===== src/rtl/align_job_scheduler_pkg.sv =====
// Shared types and sizing for the alignment job scheduler.
// Optional watchdog is enabled by defining ALIGN_SCHED_WDOG_EN.
package align_job_scheduler_pkg;

  localparam int unsigned NUM_REQ     = 4;
  localparam int unsigned REQ_ID_W    = $clog2(NUM_REQ);
  localparam int unsigned SEQ_BITS    = 64;
  localparam int unsigned CHUNK_W     = 8;
  localparam int unsigned NUM_CHUNKS  = SEQ_BITS / CHUNK_W;
  localparam int unsigned CHUNK_CNT_W = $clog2(NUM_CHUNKS);
  localparam int unsigned ROW_W       = 5;
  localparam int unsigned COL_W       = 5;
  localparam int unsigned WDOG_CYCLES = 256;
  localparam int unsigned WDOG_W      = $clog2(WDOG_CYCLES);

  typedef enum logic [2:0] {
    S_IDLE,
    S_START,
    S_LOAD,
    S_CALC,
    S_TRACE
  } sched_state_e;

  typedef struct packed {
    logic [REQ_ID_W-1:0] id;
    logic [ROW_W-1:0]    row;
    logic [COL_W-1:0]    col;
    logic                last;
    logic                error;
  } rsp_beat_t;

  // Round-robin pointer advance: the requester after the winner gets first look next time.
  function automatic logic [REQ_ID_W-1:0] next_ptr(input logic [REQ_ID_W-1:0] id);
    return REQ_ID_W'((32'(id) + 32'd1) % NUM_REQ);
  endfunction

endpackage


===== src/rtl/align_job_scheduler_rr_arbiter.sv =====
// Combinational round-robin pick: first requester at or after ptr_i wins.
module align_job_scheduler_rr_arbiter
  import align_job_scheduler_pkg::*;
(
  input  logic [NUM_REQ-1:0]  req_i,
  input  logic [REQ_ID_W-1:0] ptr_i,
  output logic [NUM_REQ-1:0]  grant_c,
  output logic [REQ_ID_W-1:0] id_c,
  output logic                any_c
);

  logic [REQ_ID_W-1:0] idx;

  always_comb begin
    grant_c = '0;
    id_c    = '0;
    any_c   = 1'b0;
    idx     = '0;
    for (int unsigned i = 0; i < NUM_REQ; i++) begin
      idx = REQ_ID_W'((32'(ptr_i) + i) % NUM_REQ);
      if (!any_c && req_i[idx]) begin
        any_c        = 1'b1;
        grant_c[idx] = 1'b1;
        id_c         = idx;
      end
    end
  end

endmodule


===== src/rtl/align_job_scheduler.sv =====
// Shares one alignment accelerator between NUM_REQ requesters and tags traceback beats with the owner.
// Define ALIGN_SCHED_WDOG_EN to add a watchdog that aborts a stuck job with rsp_error.
module align_job_scheduler
  import align_job_scheduler_pkg::*;
(
  input  logic                         clk,
  input  logic                         rst_n,
  input  logic [NUM_REQ-1:0]           req_valid,
  input  logic [NUM_REQ*SEQ_BITS-1:0]  req_query,
  input  logic [NUM_REQ*SEQ_BITS-1:0]  req_db,
  output logic [NUM_REQ-1:0]           req_grant,
  input  logic                         accel_ready,
  output logic                         accel_start,
  output logic [CHUNK_W-1:0]           accel_q_chunk,
  output logic [CHUNK_W-1:0]           accel_d_chunk,
  input  logic                         accel_out_vld,
  input  logic [ROW_W-1:0]             accel_row,
  input  logic [COL_W-1:0]             accel_col,
  input  logic                         accel_finished,
  output logic                         rsp_valid,
  output logic [REQ_ID_W-1:0]          rsp_id,
  output logic [ROW_W-1:0]             rsp_row,
  output logic [COL_W-1:0]             rsp_col,
  output logic                         rsp_last,
  output logic                         rsp_error,
  output logic                         busy
);

  sched_state_e             state_q;
  logic [REQ_ID_W-1:0]      ptr_q;
  logic [REQ_ID_W-1:0]      owner_q;
  logic [SEQ_BITS-1:0]      q_lat_q;
  logic [SEQ_BITS-1:0]      d_lat_q;
  logic [CHUNK_CNT_W-1:0]   cnt_q;
  logic [NUM_REQ-1:0]       grant_q;
  logic                     start_q;
  logic [CHUNK_W-1:0]       q_chunk_q;
  logic [CHUNK_W-1:0]       d_chunk_q;
  logic                     rsp_valid_q;
  rsp_beat_t                rsp_q;
  logic                     busy_q;
`ifdef ALIGN_SCHED_WDOG_EN
  logic [WDOG_W-1:0]        wdog_q;
`endif

  logic [SEQ_BITS-1:0]      query_arr [NUM_REQ];
  logic [SEQ_BITS-1:0]      db_arr    [NUM_REQ];
  logic [NUM_REQ-1:0]       arb_grant;
  logic [REQ_ID_W-1:0]      arb_id;
  logic                     arb_any;

  for (genvar g = 0; g < NUM_REQ; g++) begin : g_unpack
    assign query_arr[g] = req_query[g*SEQ_BITS +: SEQ_BITS];
    assign db_arr[g]    = req_db[g*SEQ_BITS +: SEQ_BITS];
  end

  align_job_scheduler_rr_arbiter u_arb (
    .req_i   (req_valid),
    .ptr_i   (ptr_q),
    .grant_c (arb_grant),
    .id_c    (arb_id),
    .any_c   (arb_any)
  );

  // Job FSM; sequence latches shift right so chunk 0 is always the low byte.
  always_ff @(posedge clk or negedge rst_n) begin
    if (!rst_n) begin
      state_q     <= S_IDLE;
      ptr_q       <= '0;
      owner_q     <= '0;
      q_lat_q     <= '0;
      d_lat_q     <= '0;
      cnt_q       <= '0;
      grant_q     <= '0;
      start_q     <= 1'b0;
      q_chunk_q   <= '0;
      d_chunk_q   <= '0;
      rsp_valid_q <= 1'b0;
      rsp_q       <= '0;
      busy_q      <= 1'b0;
`ifdef ALIGN_SCHED_WDOG_EN
      wdog_q      <= '0;
`endif
    end else begin
      grant_q     <= '0;
      start_q     <= 1'b0;
      q_chunk_q   <= '0;
      d_chunk_q   <= '0;
      rsp_valid_q <= 1'b0;
      rsp_q       <= '0;
`ifdef ALIGN_SCHED_WDOG_EN
      if (state_q inside {S_LOAD, S_CALC, S_TRACE}) wdog_q <= wdog_q + WDOG_W'(1);
`endif
      case (state_q)
        S_IDLE: begin
          if (arb_any) begin
            grant_q <= arb_grant;
            owner_q <= arb_id;
            q_lat_q <= query_arr[arb_id];
            d_lat_q <= db_arr[arb_id];
            ptr_q   <= next_ptr(arb_id);
            busy_q  <= 1'b1;
            state_q <= S_START;
          end
        end
        S_START: begin
          if (accel_ready) begin
            start_q <= 1'b1;
            cnt_q   <= '0;
`ifdef ALIGN_SCHED_WDOG_EN
            wdog_q  <= '0;
`endif
            state_q <= S_LOAD;
          end
        end
        S_LOAD: begin
          q_chunk_q <= q_lat_q[CHUNK_W-1:0];
          d_chunk_q <= d_lat_q[CHUNK_W-1:0];
          q_lat_q   <= q_lat_q >> CHUNK_W;
          d_lat_q   <= d_lat_q >> CHUNK_W;
          cnt_q     <= cnt_q + CHUNK_CNT_W'(1);
          if (cnt_q == CHUNK_CNT_W'(NUM_CHUNKS - 1)) state_q <= S_CALC;
        end
        S_CALC, S_TRACE: begin
          // A bare finished still closes the job, with zeroed coordinates.
          if (accel_finished) begin
            rsp_valid_q <= 1'b1;
            rsp_q <= '{id: owner_q,
                       row: accel_out_vld ? accel_row : '0,
                       col: accel_out_vld ? accel_col : '0,
                       last: 1'b1, error: 1'b0};
            busy_q  <= 1'b0;
            state_q <= S_IDLE;
          end
`ifdef ALIGN_SCHED_WDOG_EN
          else if (wdog_q == WDOG_W'(WDOG_CYCLES - 1)) begin
            rsp_valid_q <= 1'b1;
            rsp_q <= '{id: owner_q, row: '0, col: '0, last: 1'b1, error: 1'b1};
            busy_q  <= 1'b0;
            state_q <= S_IDLE;
          end
`endif
          else if (accel_out_vld) begin
            rsp_valid_q <= 1'b1;
            rsp_q <= '{id: owner_q, row: accel_row, col: accel_col,
                       last: 1'b0, error: 1'b0};
            state_q <= S_TRACE;
          end
        end
        default: begin
          busy_q  <= 1'b0;
          state_q <= S_IDLE;
        end
      endcase
    end
  end

  assign req_grant     = grant_q;
  assign accel_start   = start_q;
  assign accel_q_chunk = q_chunk_q;
  assign accel_d_chunk = d_chunk_q;
  assign rsp_valid     = rsp_valid_q;
  assign rsp_id        = rsp_q.id;
  assign rsp_row       = rsp_q.row;
  assign rsp_col       = rsp_q.col;
  assign rsp_last      = rsp_q.last;
  assign rsp_error     = rsp_q.error;
  assign busy          = busy_q;

endmodule


===== config.mk =====
export PLATFORM = asap7
export DESIGN_NAME = align_job_scheduler
export DESIGN_NICKNAME = d
export VERILOG_FILES = /design/src/rtl/align_job_scheduler_pkg.sv /design/src/rtl/align_job_scheduler_rr_arbiter.sv /design/src/rtl/align_job_scheduler.sv
export SDC_FILE = /design/constraint.sdc
export NUM_CORES = 1
export LEC_CHECK = 0
export BUFFER_PORTS_ARGS = -buffer_cell BUFx2_ASAP7_75t_R
export CAP_MARGIN = 20
export CORE_MARGIN = 1.2
export CORE_UTILIZATION = 56
export CORNER = WC
export CTS_CLUSTER_SIZE = 8
export DETAILED_ROUTE_END_ITERATION = 8
export GPL_ROUTABILITY_DRIVEN = 0
export PLACE_DENSITY = 0.85
export REMOVE_ABC_BUFFERS = 1
export SLEW_MARGIN = 20
export SYNTH_ARGS = -nofsm -noshare
export SYNTH_HDL_FRONTEND = slang
export SYNTH_HIERARCHICAL = 1
export SYNTH_MINIMUM_KEEP_SIZE = 0
export SYNTH_SLANG_ARGS = --single-unit
export TNS_END_PERCENT = 10

===== constraint.sdc =====
# times in ps, capacitances in fF
create_clock -name clk -period 765 [get_ports clk]
set_clock_uncertainty 20 [all_clocks]
set_input_delay 76.5 -clock clk [delete_from_list [all_inputs] [get_ports clk]]
set_output_delay 76.5 -clock clk [all_outputs]
set_load 1 [all_outputs]

Yosys cells after proc, flatten, opt, wreduce, memory -nomap -nowiden
Index checks and enable logic that the tools add are counted.
{"block": "word_totals", "word_cells": 129, "input_bits": 531, "out_inout_bits": 37, "register_bits": 175}
{"block": "classes", "mux": 63, "n_reduce_logical": 20, "n_addsub": 5, "order_cmp": 9, "eq_ne": 10, "bitwise_logic": 5}
{"cell": "two-way mux 64 bit", "n": 6}
{"cell": "binary-select mux 64 bit (select 2 bit)", "n": 2}
{"cell": "one-hot mux 64 bit (2 select lines)", "n": 2}
{"cell": "two-way mux 14 bit", "n": 3}
{"cell": "two-way mux 4 bit", "n": 6}
{"cell": "two-way mux 1 bit", "n": 19}
{"cell": "two-way mux 3 bit", "n": 6}
{"cell": "two-way mux 8 bit", "n": 2}
{"cell": "< comparator 2 x 3 -> 1 bit (second input constant)", "n": 4}
{"cell": "OR 4 bit", "n": 3}
{"cell": "one-hot mux 3 bit (4 select lines)", "n": 1}
{"cell": "two-way mux 5 bit", "n": 2}
{"cell": "binary-select mux 1 bit (select 2 bit)", "n": 4}
{"cell": "demux 1 bit (select 2 bit)", "n": 4}
{"cell": "greater-or-equal comparator 2 x 1 -> 1 bit (second input constant)", "n": 4}
{"cell": "two-way mux 2 bit", "n": 4}
{"cell": "!= test 2 bit (second input constant)", "n": 4}
{"cell": "logical AND 1 bit", "n": 7}
{"cell": "equality test 3 x 2 -> 1 bit (second input constant)", "n": 2}
{"cell": "equality test 3 bit (second input constant)", "n": 2}
{"cell": "one-hot mux 3 bit (2 select lines)", "n": 1}
{"cell": "AND reduction 2 bit", "n": 3}
{"cell": "adder 2 x 1 -> 2 bit (second input constant)", "n": 2}
{"cell": "adder 2 bit (second input constant)", "n": 2}
{"cell": "other kinds (13)", "n": 17}

Longest topological paths before layout
Gate-level depths: netlist (run 1).
{"block": "depth", "word_depth": 18, "depth_mapped": 13, "depth_no_buf": 9}

Cells and area by module
Netlist (run 1), hierarchy kept.
{"mod": "align_job_scheduler", "area_each_um2": 195.518, "cells_per_inst": 1591, "n_inst": 1}
{"mod": "align_job_scheduler_rr_arbiter", "area_each_um2": 3.951, "cells_per_inst": 36, "n_inst": 1}

Worst setup path before layout (run 1)
Ideal clock, no wire load.
{"block": "synth_path", "path_type": "flip-flop to flip-flop", "from": "register ptr_q[1]", "to": "register d_lat_q[56]", "path_stages_with_launch": 12, "required_time_ps": 706.6, "t_arrival_ps": 489.1, "path_slack_ps": 217.5, "setup_ps": 38.4, "path_cell_list": "DFFASRHQNx1 -> INVx1 -> BUFx12f -> INVx8 -> OR3x1 -> OA211x2 -> BUFx6f -> BUFx2 -> BUFx2 -> OA211x2 -> OR3x1 -> OAI21x1"}
{"block": "synth_between", "elab_chain_cells": 18, "word_cells_on_any_way": 33}
{"element": "from (decl)", "line_no": "align_job_scheduler.sv:30", "text": "logic [REQ_ID_W-1:0] ptr_q;"}
{"element": "from (signal assigned)", "line_no": "align_job_scheduler.sv:101", "text": "ptr_q <= next_ptr(arb_id);"}
{"element": "branches (longest 11 deep; another with adder 2 x 1 -> 2 bit)"}
{"element": "two-way mux 2 bit (*)", "line_no": "align_job_scheduler_rr_arbiter.sv:21", "text": "if (!any_c && req_i[idx]) begin"}
{"element": "named net arb_id[0]", "line_no": "align_job_scheduler.sv:49", "text": "logic [REQ_ID_W-1:0] arb_id;"}
{"element": "NOT 2 -> 3 bit (not written as such) (*)", "line_no": "align_job_scheduler.sv:100", "text": "d_lat_q <= db_arr[arb_id];"}
{"element": "binary-select mux 64 bit (select 2 bit) (*)", "line_no": "align_job_scheduler.sv:100"}
{"element": "two-way mux 64 bit (not written as such) (*) (2 in series)", "line_no": "align_job_scheduler.sv:100"}
{"element": "two-way mux 64 bit (*)", "line_no": "align_job_scheduler.sv:96", "text": "if (arb_any) begin"}
{"element": "one-hot mux 64 bit (2 select lines) (*)", "line_no": "align_job_scheduler.sv:94", "text": "case (state_q)"}
{"element": "to (signal assigned)", "line_no": "align_job_scheduler.sv:100"}
{"element": "to (signal assigned)", "line_no": "align_job_scheduler.sv:120", "text": "d_lat_q <= d_lat_q >> CHUNK_W;"}
{"element": "to (decl)", "line_no": "align_job_scheduler.sv:33", "text": "logic [SEQ_BITS-1:0] d_lat_q;"}
Mark *: on every way through the listed nets, which the timed path passes. The select of a mux whose other input is x is not followed.
A chain may end at the register's enable or synchronous reset.

Worst setup path in the final report (run 1)
{"block": "layout_path", "from": "register ptr_q[1]", "to": "register d_lat_q[63]"}
Same word-level chain as after synthesis.

==> load_flow_metrics.sql, run 1 <==
INSERT INTO impl_metrics (metric_group, metric, value, unit) VALUES
('run_status', 'run_status', 'finished clean', ''),
('floorplan', 'ios', '568', ''),
('power', 'power_per_standard_cell_area', '6270', 'nW/µm²'),
('floorplan', 'rows', '69', ''),
('layout', 'layout.nets', '2852', ''),
('min_path', 'type_of_the_worst_min_delay_path', 'in -> reg', ''),
('floorplan', 'core', '350', 'µm²'),
('placed_design', 'numPlacedInstances', '2388', ''),
('timing', 'postLayoutSetupSlackWorst', '54.6', 'ps'),
('floorplan', 'die_w', '21.3', 'µm'),
('route', 'finalWirelength', '5.45', 'mm'),
('yosys', 'synthesis.area_per_instance', '0.123', 'µm²'),
('yosys', 'distinct_cell_type_count_after_synthesis', '32', ''),
('timing', 'report.final.hold_viol_count', '0', ''),
('timing', 'period_share', '92.9', '%'),
('layout', 'fraction_of_layout_cells_with_a_size_suffix_above_1', '51.6', '%'),
('job', 'cap_violations', '0', ''),
('power', 'combPwrFrac', '62.8', '%'),
('yosys', 'postSynthRegisterBits', '174', ''),
('clock_tree', 'cts_root_buf', 'BUFx4_ASAP7_75t_R', ''),
('power', 'power.leakage', '2490', 'nW'),
('power', 'post-layout-total-power', '1.58', 'mW'),
('timing', 'slew_violations', '0', ''),
('worst_setup_path', 'worstPathRequired', '834', 'ps'),
('placed_design', 'io_port_bufs', '566', ''),
('clock_tree', 'worst_setup_hold_path_clk_slew', '27', 'ps'),
('yosys', 'synthesis.area', '199', 'µm²'),
('power', 'power_report.internal_total', '0.954', 'mW'),
('layout', 'insertedDiodeCount', '0', ''),
('placed_design', 'place_hpwl', '4.15', 'mm'),
('yosys', 'synth_sequential_area_ratio', '33.1', '%'),
('worst_setup_path', 'critPathLaunchType', 'register', ''),
('layout', 'area_delta_synth_final', '26.4', '%'),
('global_route', 'grt_pass1_wl', '8.22', 'mm'),
('placed_design', 'dpl_worst_slack', '93.5', 'ps'),
('power', 'power.net_switching', '0.623', 'mW'),
('global_route', 'first_global_vias', '16400', ''),
('layout', 'layout_commonest_cell', 'BUFx2_ASAP7_75t_R', ''),
('layout', 'layout.cells.non_filler', '2472', ''),
('power', 'power.share.switching', '39.5', '%'),
('timing', 'slew_headroom', '30.8', '%'),
('global_route', 'grt_usage', '14.0', '%'),
('worst_setup_path', 'crit_fanout', '71', ''),
('power', 'clock_network_fraction_of_design_power', '11.7', '%'),
('route', 'drt_pass1_iterations', '4', ''),
('floorplan', 'floorplan.die_area', '453', 'µm²'),
('floorplan', 'initial_core_util', '57.0', '%'),
('timing', 'period_needed', '710', 'ps'),
('layout', 'layout_common_cells', 'BUFx2_ASAP7_75t_R (622), INVx1_ASAP7_75t_R (307), NAND2x1_ASAP7_75t_R (262)', ''),
('global_route', 'grt_overflow', '0', ''),
('yosys', 'postSynthCellCount', '1627', ''),
('worst_setup_path', 'crit_path_end_kind', 'register', ''),
('route', 'vias_per_cell', '7.15', ''),
('timing', 'grt_setup_unrepaired', 'no', ''),
('route', 'detail_route.wl_per_cell', '2.20', 'µm'),
('timing', 'setup_violations', '0', ''),
('route', 'detail_route.drc_violations', '0', ''),
('power', 'seqPwrFrac', '25.5', '%'),
('yosys', 'dominant_register_cell_in_the_synthesized_netlist', 'DFFASRHQNx1_ASAP7_75t_R', ''),
('clock_tree', 'cts_hold_repair.buffers', '38', ''),
('route', 'dr_total_vias', '17700', ''),
('yosys', 'ys_warn_count', '33', ''),
('clock_tree', 'clock_latency_at_the_later_pin_of_the_worst_skew_pair', '127', 'ps'),
('global_route', 'grt_start_max_net_pins', '131', ''),
('route', 'drtIter0Drc', '396', ''),
('yosys', 'synth_async_sr_flop_share', '100', '%'),
('floorplan', 'die_y', '21.3', 'µm'),
('power', 'power.ir.vdd_worst', '0.00292', 'V'),
('yosys', 'synth_area_leaders', 'DFFASRHQNx1_ASAP7_75t_R (33%), OA211x2_ASAP7_75t_R (15%), OA21x2_ASAP7_75t_R (12%)', ''),
('yosys', 'synth_top_cell_area_share', '33.1', '%'),
('worst_setup_path', 'crit_arrival', '780', 'ps'),
('timing', 'clock.fmax', '1.41', 'GHz'),
('clock_tree', 'cts_tree', 'done', ''),
('clock_tree', 'numClockSinks', '174', ''),
('clock_tree', 'cts_htree_levels', '4', ''),
('clock_tree', 'post-cts-setup-buffer-count', '0', ''),
('timing', 'timing_worst_slew_pin_value', '221', 'ps'),
('clock_tree', 'clock_path_buffers', '2', ''),
('yosys', 'yosys.area.top_type', 'DFFASRHQNx1_ASAP7_75t_R', ''),
('clock_tree', 'tritoncts.num_buffers', '17', ''),
('worst_setup_path', 'critPathKind', 'reg -> reg', ''),
('route', 'ant_nets', '0', '');
==> metrics by stage <==
step | instance area (µm²) | TNS [ps] | hold slack [ps] | utilization [%]
floorplan | 193 | -324062 | 28.3 | -
global placement | 241 | 0 | 61.3 | 69.0
detailed placement | 242 | 0 | 62.0 | 69.2
CTS | 251 | 0 | 1.45 | 71.6
global route | 252 | 0 | 0.0587 | 72.0
finish | 252 | 0 | 5.87 | 72.0
==> worst max-delay path, stage by stage, from the launching register on <==
cell and delay [ps]:
DFFASRHQNx1_ASAP7_75t_R 82, INVx1_ASAP7_75t_R 69, AO21x1_ASAP7_75t_R 55, AO21x1_ASAP7_75t_R 35, AOI22x1_ASAP7_75t_R 33, BUFx6f_ASAP7_75t_R 57, BUFx6f_ASAP7_75t_R 80, NAND2x1_ASAP7_75t_R 26
OA211x2_ASAP7_75t_R 58, BUFx2_ASAP7_75t_R 31, OR3x1_ASAP7_75t_R 43, BUFx2_ASAP7_75t_R 32, OAI21x1_ASAP7_75t_R 11
==> power by group through the flow <==
stage	registers (mW)	clock network [mW]	logic, mW
after floorplan	0.396	0	0.926
after global placement	0.404	0	0.961
after detailed placement	0.407	0	0.976
after CTS	0.402	0.185	0.982
after global routing	0.408	0.192	1.04
final	0.403	0.184	0.993
==> flip-flops by register name, indices dropped and copies added, names as in the netlist, 2 cells and up <==
name           flops
ptr_q              2
accel_q_chunk      8
cnt_q              3
q_lat_q           64
state_q            3
req_grant          4
accel_d_chunk      8
rsp_id             2
rsp_row            5
owner_q            2
d_lat_q           64
rsp_col            5
==> routing by layer <==
layer	global-route usage (%)	wire length, µm	part of all wire (%)	vias to the layer above
M7	0.0868	3	0.055	-
M6	0.0138	0	0	2
M5	8.09	540	9.9	2
M4	6.29	811	15	404
M3	25.6	2430	45	1562
M2	29.3	1660	30	8996
M1	-	-	-	6706
==> path summary, 6_finish.rpt <==
path | from | endpoint | slack, ps | depth (start not counted)
setup / recovery | ptr_q[1]$_DFFE_PN0P_ | d_lat_q[63]$_DFFE_PN0P_ | 55 | 12
hold / removal | req_query[122] | q_lat_q[58]$_DFFE_PN0P_ | 6 | 5
setup reg to reg | ptr_q[1]$_DFFE_PN0P_ | d_lat_q[63]$_DFFE_PN0P_ | 55 | 12
hold reg to reg | q_lat_q[53]$_DFFE_PN0P_ | q_lat_q[53]$_DFFE_PN0P_ | 61 | 1
max in group asynchronous | rst_n | d_lat_q[18]$_DFFE_PN0P_ | 642 | 3
min in group asynchronous | rst_n | accel_q_chunk[4]$_DFF_PN0_ | 9 | 3
==> area by class of cell <==
type | instances | area [µm²]
well taps | 138 | 4.02
tie cells | 175 | 7.65
clock inverters | 8 | 1.04
clock buffers | 24 | 4.58
flip-flops and latches | 174 | 66.0
multi-input cells | 990 | 105
fillers | 1831 | 98.0
repair buffers | 653 | 49.7
inverters | 310 | 13.7
==> kinds of logic (layout without fill, tap and decap cells) <==
logic type,after synthesis,count (layout),synth area share [%]
other cells,2,175,0.0439
xor+xnor,1,1,0.0804
flops,174,174,33.1
buf+inv,461,995,14.1
compound gates,649,649,37.7
simple gates,340,340,15.0
==> cells in the mapped netlist, types with 19 or more instances <==
| library cell | n |
|---|---|
| AND2x2_ASAP7_75t_R | 19 |
| BUFx2_ASAP7_75t_R | 98 |
| BUFx3_ASAP7_75t_R | 33 |
| DFFASRHQNx1_ASAP7_75t_R | 174 |
| INVx1_ASAP7_75t_R | 308 |
| NAND2x1_ASAP7_75t_R | 262 |
| NOR2x1_ASAP7_75t_R | 23 |
| OA211x2_ASAP7_75t_R | 260 |
| OA21x2_ASAP7_75t_R | 232 |
| OAI21x1_ASAP7_75t_R | 19 |
| OAI22x1_ASAP7_75t_R | 114 |
| OR3x1_ASAP7_75t_R | 24 |
(Power assumes the default switching activity.)
==> run 2: changes to the inputs <==
- CORE_ASPECT_RATIO: not set -> 1.1
- RECOVER_POWER: not set -> 25
==> load_flow_metrics.sql, run 2 (synthesized netlist as in run 1, its figures left out) <==
INSERT INTO impl_metrics (metric_group, metric, value, unit) VALUES
('clock_tree', 'worst_setup_hold_path_clk_slew', '27', 'ps'),
('timing', 'setup_tns_final', '0', 'ps'),
('timing', 'worst_hold_check_slack', '6.09', 'ps'),
('layout', 'area_delta_synth_final', '25.9', '%'),
('route', 'detail_route.wl_per_cell', '2.18', 'µm'),
('worst_setup_path', 'worstPathRequired', '832', 'ps'),
('timing', 'period_share', '90.9', '%'),
('global_route', 'first_global_vias', '16500', ''),
('route', 'drt-m2-wl', '1.61', 'mm'),
('layout', 'layout_top_registers', 'd_lat_q x64, q_lat_q x64', ''),
('layout', 'final_core_util', '72.0', '%'),
('floorplan', 'core', '349', 'µm²'),
('floorplan', 'die_w', '20.4', 'µm'),
('route', 'detailroute.wirelength.m3', '2.43', 'mm'),
('timing', 'period_needed', '695', 'ps'),
('route', 'detail_route.drc_violations', '0', ''),
('worst_setup_path', 'crit_arrival', '763', 'ps'),
('layout', 'layout_commonest_cell', 'BUFx2_ASAP7_75t_R', ''),
('route', 'dr_total_vias', '17500', ''),
('floorplan', 'initial_core_util', '57.2', '%'),
('layout', 'fraction_of_layout_cells_with_a_size_suffix_above_1', '51.3', '%'),
('run_status', 'run_status', 'complete, but fails checks', ''),
('timing', 'report.final.hold_viol_count', '0', ''),
('power', 'power_per_standard_cell_area', '6270', 'nW/µm²'),
('clock_tree', 'tritoncts.num_buffers', '17', ''),
('min_path', 'type_of_the_worst_min_delay_path', 'in -> reg', ''),
('clock_tree', 'clock_latency_at_the_later_pin_of_the_worst_skew_pair', '127', 'ps'),
('global_route', 'grt_overflow', '0', ''),
('clock_tree', 'post-cts-setup-buffer-count', '0', ''),
('power', 'power.ir.vdd_worst', '0.00263', 'V'),
('floorplan', 'rows', '72', ''),
('timing', 'timing_worst_slew_pin_value', '363', 'ps'),
('layout', 'insertedDiodeCount', '0', ''),
('clock_tree', 'clock_path_buffers', '2', ''),
('floorplan', 'ios', '568', ''),
('clock_tree', 'cts_tree', 'done', ''),
('layout', 'layout.nets', '2834', ''),
('timing', 'grt_setup_unrepaired', 'no', ''),
('route', 'm4WireLength', '813', 'µm'),
('timing', 'slew_headroom', '-13.3', '%'),
('floorplan', 'die_y', '22.2', 'µm'),
('route', 'drtIter0Drc', '480', ''),
('route', 'drt_pass1_iterations', '5', ''),
('route', 'ant_nets', '0', ''),
('clock_tree', 'numClockSinks', '174', ''),
('run_status', 'failed_checks', 'max-slew violations', ''),
('worst_setup_path', 'critPathKind', 'reg -> reg', ''),
('global_route', 'grt_pass1_wl', '8.08', 'mm'),
('clock_tree', 'cts_htree_levels', '4', ''),
('route', 'vias_per_cell', '7.13', ''),
('layout', 'n_fill_cell', '1736', ''),
('power', 'power.leakage', '2450', 'nW'),
('worst_setup_path', 'crit_fanout', '68', ''),
('layout', 'layout_common_cells', 'BUFx2_ASAP7_75t_R (612), INVx1_ASAP7_75t_R (307), NAND2x1_ASAP7_75t_R (262)', ''),
('placed_design', 'io_port_bufs', '566', ''),
('global_route', 'grt_usage', '13.8', '%'),
('timing', 'clock.fmax', '1.44', 'GHz'),
('timing', 'setup_violations', '0', ''),
('worst_setup_path', 'crit_path_end_kind', 'register', ''),
('clock_tree', 'cts_root_buf', 'BUFx4_ASAP7_75t_R', ''),
('power', 'post-layout-total-power', '1.57', 'mW'),
('placed_design', 'place_hpwl', '4.14', 'mm'),
('job', 'cap_violations', '0', ''),
('timing', 'slew_violations', '52', ''),
('worst_setup_path', 'critPathLaunchType', 'register', ''),
('global_route', 'grt_start_max_net_pins', '93', ''),
('floorplan', 'floorplan.die_area', '453', 'µm²'),
('route', 'finalWirelength', '5.35', 'mm');
==> run 2: critical path: stages, from the launching register on <==
cell	delay (ps)
DFFASRHQNx1_ASAP7_75t_R	87
INVx1_ASAP7_75t_R	89
INVx8_ASAP7_75t_R	31
OR3x1_ASAP7_75t_R	46
OA211x2_ASAP7_75t_R	66
BUFx3_ASAP7_75t_R	75
OA211x2_ASAP7_75t_R	112
OR3x1_ASAP7_75t_R	46
BUFx2_ASAP7_75t_R	33
OAI21x1_ASAP7_75t_R	11
==> run 2: cell type report <==
| class | instances | area [µm²] | area share (%) |
|---|---|---|---|
| flip-flops and latches | 174 | 66.0 | 26.3 |
| repair buffers | 635 | 48.0 | 19.1 |
| well taps | 144 | 4.20 | 1.67 |
| inverters | 310 | 13.7 | 5.48 |
| tie cells | 175 | 7.65 | 3.05 |
| multi-input cells | 990 | 105 | 42.0 |
| clock inverters | 11 | 1.95 | 0.778 |
| clock buffers | 21 | 4.16 | 1.66 |
==> run 2: worst paths after layout <==
check | startpoint | end | slack [ps] | depth (start not counted)
setup / recovery | ptr_q[1]$_DFFE_PN0P_ | d_lat_q[56]$_DFFE_PN0P_ | 70 | 9
hold / removal | req_db[252] | d_lat_q[60]$_DFFE_PN0P_ | 6 | 5
setup reg to reg | ptr_q[1]$_DFFE_PN0P_ | d_lat_q[56]$_DFFE_PN0P_ | 70 | 9
hold reg to reg | d_lat_q[56]$_DFFE_PN0P_ | d_lat_q[56]$_DFFE_PN0P_ | 60 | 1
max in group asynchronous | rst_n | ptr_q[0]$_DFFE_PN0P_ | 458 | 5
min in group asynchronous | rst_n | d_lat_q[45]$_DFFE_PN0P_ | 63 | 4
==> run 2: what timing repair did <==
item | in CTS | in global routing
endpoints found under the hold margin | 109 | 39
setup endpoints to repair | 0 | 0
hold buffers | 28 | 4
==> run 2: stage by stage <==
step | area (µm²) | std cells | setup slack, ps
finish | 251 | 2460 | 69.5
detailed placement | 242 | 2394 | 115
global placement | 242 | 2394 | 119
global route | 251 | 2460 | 57.7
floorplan | 193 | 1649 | -2491
CTS | 250 | 2454 | 105
==> run 2: power by group <==
group          total, mW  internal, mW  switching, mW
Sequential         0.402         0.335         0.0675
Clock              0.179        0.0955         0.0838
Combinational      0.992         0.517          0.474
==> run 2: layer usage <==
layer  share of wire, %  vias up  track usage (%)
M1                    -     6670                -
M2                   30     8986             29.2
M3                   45     1508             25.9
M4                   15      360             5.88
M5                  9.3        4             7.19
M6                    0        2                0
M7                    0        -                0
==> run 3: changes to the inputs <==
- CORE_MARGIN: 1.2 -> not set
- CORE_UTILIZATION: 56 -> 43
- PLACE_DENSITY: 0.85 -> 0.68
==> load_flow_metrics.sql, run 3 (synthesized netlist as in run 1, its figures left out) <==
INSERT INTO impl_metrics (metric_group, metric, value, unit) VALUES
('placed_design', 'dpl_worst_slack', '98.9', 'ps'),
('layout', 'layout_commonest_cell', 'BUFx2_ASAP7_75t_R', ''),
('clock_tree', 'cts_hold_repair.buffers', '28', ''),
('clock_tree', 'worst_setup_hold_path_clk_slew', '20', 'ps'),
('global_route', 'first_global_vias', '16300', ''),
('clock_tree', 'cts_root_buf', 'BUFx8_ASAP7_75t_R', ''),
('worst_setup_path', 'worstPathRequired', '820', 'ps'),
('route', 'drtIter0Drc', '418', ''),
('route', 'vias_per_cell', '6.94', ''),
('timing', 'slew_violations', '115', ''),
('clock_tree', 'numClockSinks', '174', ''),
('route', 'dr_total_vias', '17200', ''),
('clock_tree', 'clock_path_buffers', '2', ''),
('layout', 'area_delta_synth_final', '26.3', '%'),
('clock_tree', 'tritoncts.num_buffers', '17', ''),
('job', 'cap_violations', '0', ''),
('worst_setup_path', 'critPathLaunchType', 'register', ''),
('floorplan', 'ios', '568', ''),
('route', 'detail_route.wl_per_cell', '2.19', 'µm'),
('global_route', 'grt_pass1_wl', '8.34', 'mm'),
('layout', 'layout.cells.non_filler', '2480', ''),
('power', 'power.ir.vdd_worst', '0.00249', 'V'),
('route', 'detailroute.wirelength.m3', '2.44', 'mm'),
('min_path', 'worstHoldEndpoint', 'rsp_last$_DFF_PN0_', ''),
('placed_design', 'place_hpwl', '4.15', 'mm'),
('timing', 'period_share', '91.0', '%'),
('timing', 'clock.fmax', '1.44', 'GHz'),
('min_path', 'holdPathStages', '3', ''),
('worst_setup_path', 'reg2reg_from', 'ptr_q[1]$_DFFE_PN0P_', ''),
('worst_setup_path', 'crit_path_end_kind', 'register', ''),
('clock_tree', 'cts_htree_levels', '4', ''),
('worst_setup_path', 'crit_fanout', '75', ''),
('route', 'finalWirelength', '5.44', 'mm'),
('timing', 'period_needed', '696', 'ps'),
('run_status', 'run_status', 'complete, but fails checks', ''),
('timing', 'grt_setup_unrepaired', 'no', ''),
('route', 'm4WireLength', '655', 'µm'),
('timing', 'postLayoutSetupSlackWorst', '68.9', 'ps'),
('clock_tree', 'post-cts-setup-buffer-count', '0', ''),
('clock_tree', 'clock_latency_at_the_later_pin_of_the_worst_skew_pair', '116', 'ps'),
('floorplan', 'die_w', '22.5', 'µm'),
('power', 'power.leakage', '2470', 'nW'),
('floorplan', 'floorplan.die_area', '554', 'µm²'),
('worst_setup_path', 'crit_arrival', '751', 'ps'),
('timing', 'setup_violations', '0', ''),
('min_path', 'holdCritStartpoint', 'accel_finished', ''),
('power', 'post-layout-total-power', '1.61', 'mW'),
('floorplan', 'rows', '83', ''),
('worst_setup_path', 'critPathKind', 'reg -> reg', ''),
('layout', 'final_core_util', '54.9', '%'),
('floorplan', 'die_y', '24.6', 'µm'),
('timing', 'setup_tns_final', '0', 'ps'),
('worst_setup_path', 'rrSetupSlack', '69', 'ps'),
('placed_design', 'numPlacedInstances', '2419', ''),
('floorplan', 'initial_core_util', '43.5', '%'),
('timing', 'slew_headroom', '-30.8', '%'),
('route', 'drt_pass1_iterations', '4', ''),
('layout', 'fraction_of_layout_cells_with_a_size_suffix_above_1', '51.2', '%'),
('layout', 'layout_common_cells', 'BUFx2_ASAP7_75t_R (613), INVx1_ASAP7_75t_R (307), NAND2x1_ASAP7_75t_R (262)', ''),
('power', 'power_per_standard_cell_area', '6410', 'nW/µm²'),
('timing', 'worst_hold_check_slack', '5.68', 'ps'),
('timing', 'timing_worst_slew_pin_value', '419', 'ps'),
('worst_setup_path', 'count_of_cells_along_the_worst_register_to_register_path', '10', ''),
('timing', 'report.final.hold_viol_count', '0', ''),
('placed_design', 'dpl-instance-area', '243', 'µm²'),
('placed_design', 'io_port_bufs', '566', ''),
('global_route', 'grt_usage', '11.7', '%'),
('worst_setup_path', 'reg2reg_to', 'd_lat_q[57]$_DFFE_PN0P_', ''),
('global_route', 'grt_start_max_net_pins', '76', ''),
('layout', 'insertedDiodeCount', '0', ''),
('route', 'ant_nets', '0', ''),
('layout', 'final_cell_area', '252', 'µm²'),
('run_status', 'failed_checks', 'max-slew violations', ''),
('layout', 'layout_top_registers', 'd_lat_q x64, q_lat_q x64', ''),
('clock_tree', 'cts_tree', 'done', ''),
('global_route', 'grt_overflow', '0', ''),
('layout', 'layout.nets', '2833', ''),
('route', 'drt-m2-wl', '1.83', 'mm'),
('route', 'detail_route.drc_violations', '0', ''),
('floorplan', 'core', '459', 'µm²'),
('min_path', 'type_of_the_worst_min_delay_path', 'in -> reg', '');
[run 3: cell types whose count changed in the layout (fill, tap and decap cells not counted), moves of 2 or more]
cell                      before  now
BUFx5_ASAP7_75t_R              2    4
CKINVDCx5p33_ASAP7_75t_R       4    0
INVx5_ASAP7_75t_R              0    5
BUFx10_ASAP7_75t_R            19    2
BUFx12f_ASAP7_75t_R            0    2
BUFx6f_ASAP7_75t_R            11    8
BUFx24_ASAP7_75t_R             2    0
BUFx16f_ASAP7_75t_R            0   16
[run 3: worst max path at each step]
stage,startpoint,to,slack [ps],cells past startpoint
floorplan,ptr_q[1]$_DFFE_PN0P_,d_lat_q[0]$_DFFE_PN0P_,-2491,7
global placement,ptr_q[1]$_DFFE_PN0P_,d_lat_q[58]$_DFFE_PN0P_,109,8
finish,ptr_q[1]$_DFFE_PN0P_,d_lat_q[57]$_DFFE_PN0P_,69,10
CTS,ptr_q[1]$_DFFE_PN0P_,d_lat_q[28]$_DFFE_PN0P_,95,8
detailed placement,ptr_q[1]$_DFFE_PN0P_,d_lat_q[58]$_DFFE_PN0P_,99,8
global route,ptr_q[1]$_DFFE_PN0P_,q_lat_q[63]$_DFFE_PN0P_,61,10
[run 3: power by group]
part	internal [mW]	switching [mW]
sequential	0.335	0.0682
clock	0.134	0.0924
combinational	0.513	0.469
[run 3: routing by layer]
layer  up-vias  GRT usage, %  part of all wire, %
M1        6667             -                    -
M2        8922          24.6                   34
M3        1211          21.4                   45
M4         412          4.90                   12
M5           0          7.04                  9.4
M6           0             0                    0
M7           -             0                    0
[run 3: critical path: stages, from the launching register on]
cell and delay, ps:
DFFASRHQNx1_ASAP7_75t_R 85, INVx1_ASAP7_75t_R 92, INVx8_ASAP7_75t_R 31, NAND2x2_ASAP7_75t_R 26, AO21x1_ASAP7_75t_R 29, OA211x2_ASAP7_75t_R 62
INVx4_ASAP7_75t_R 17, BUFx5_ASAP7_75t_R 56, OA211x2_ASAP7_75t_R 113, OR3x1_ASAP7_75t_R 52, OAI21x1_ASAP7_75t_R 14
[run 3: final cells by class]
class	count	area, µm²
Fill cell	2511	207
Multi-Input combinational cell	990	105
Sequential cell	174	66.0
Timing Repair Buffer	634	47.5
Inverter	310	13.7
Tie cell	175	7.65
Clock buffer	21	5.86
Tap cell	166	4.84
Clock inverter	10	0.991
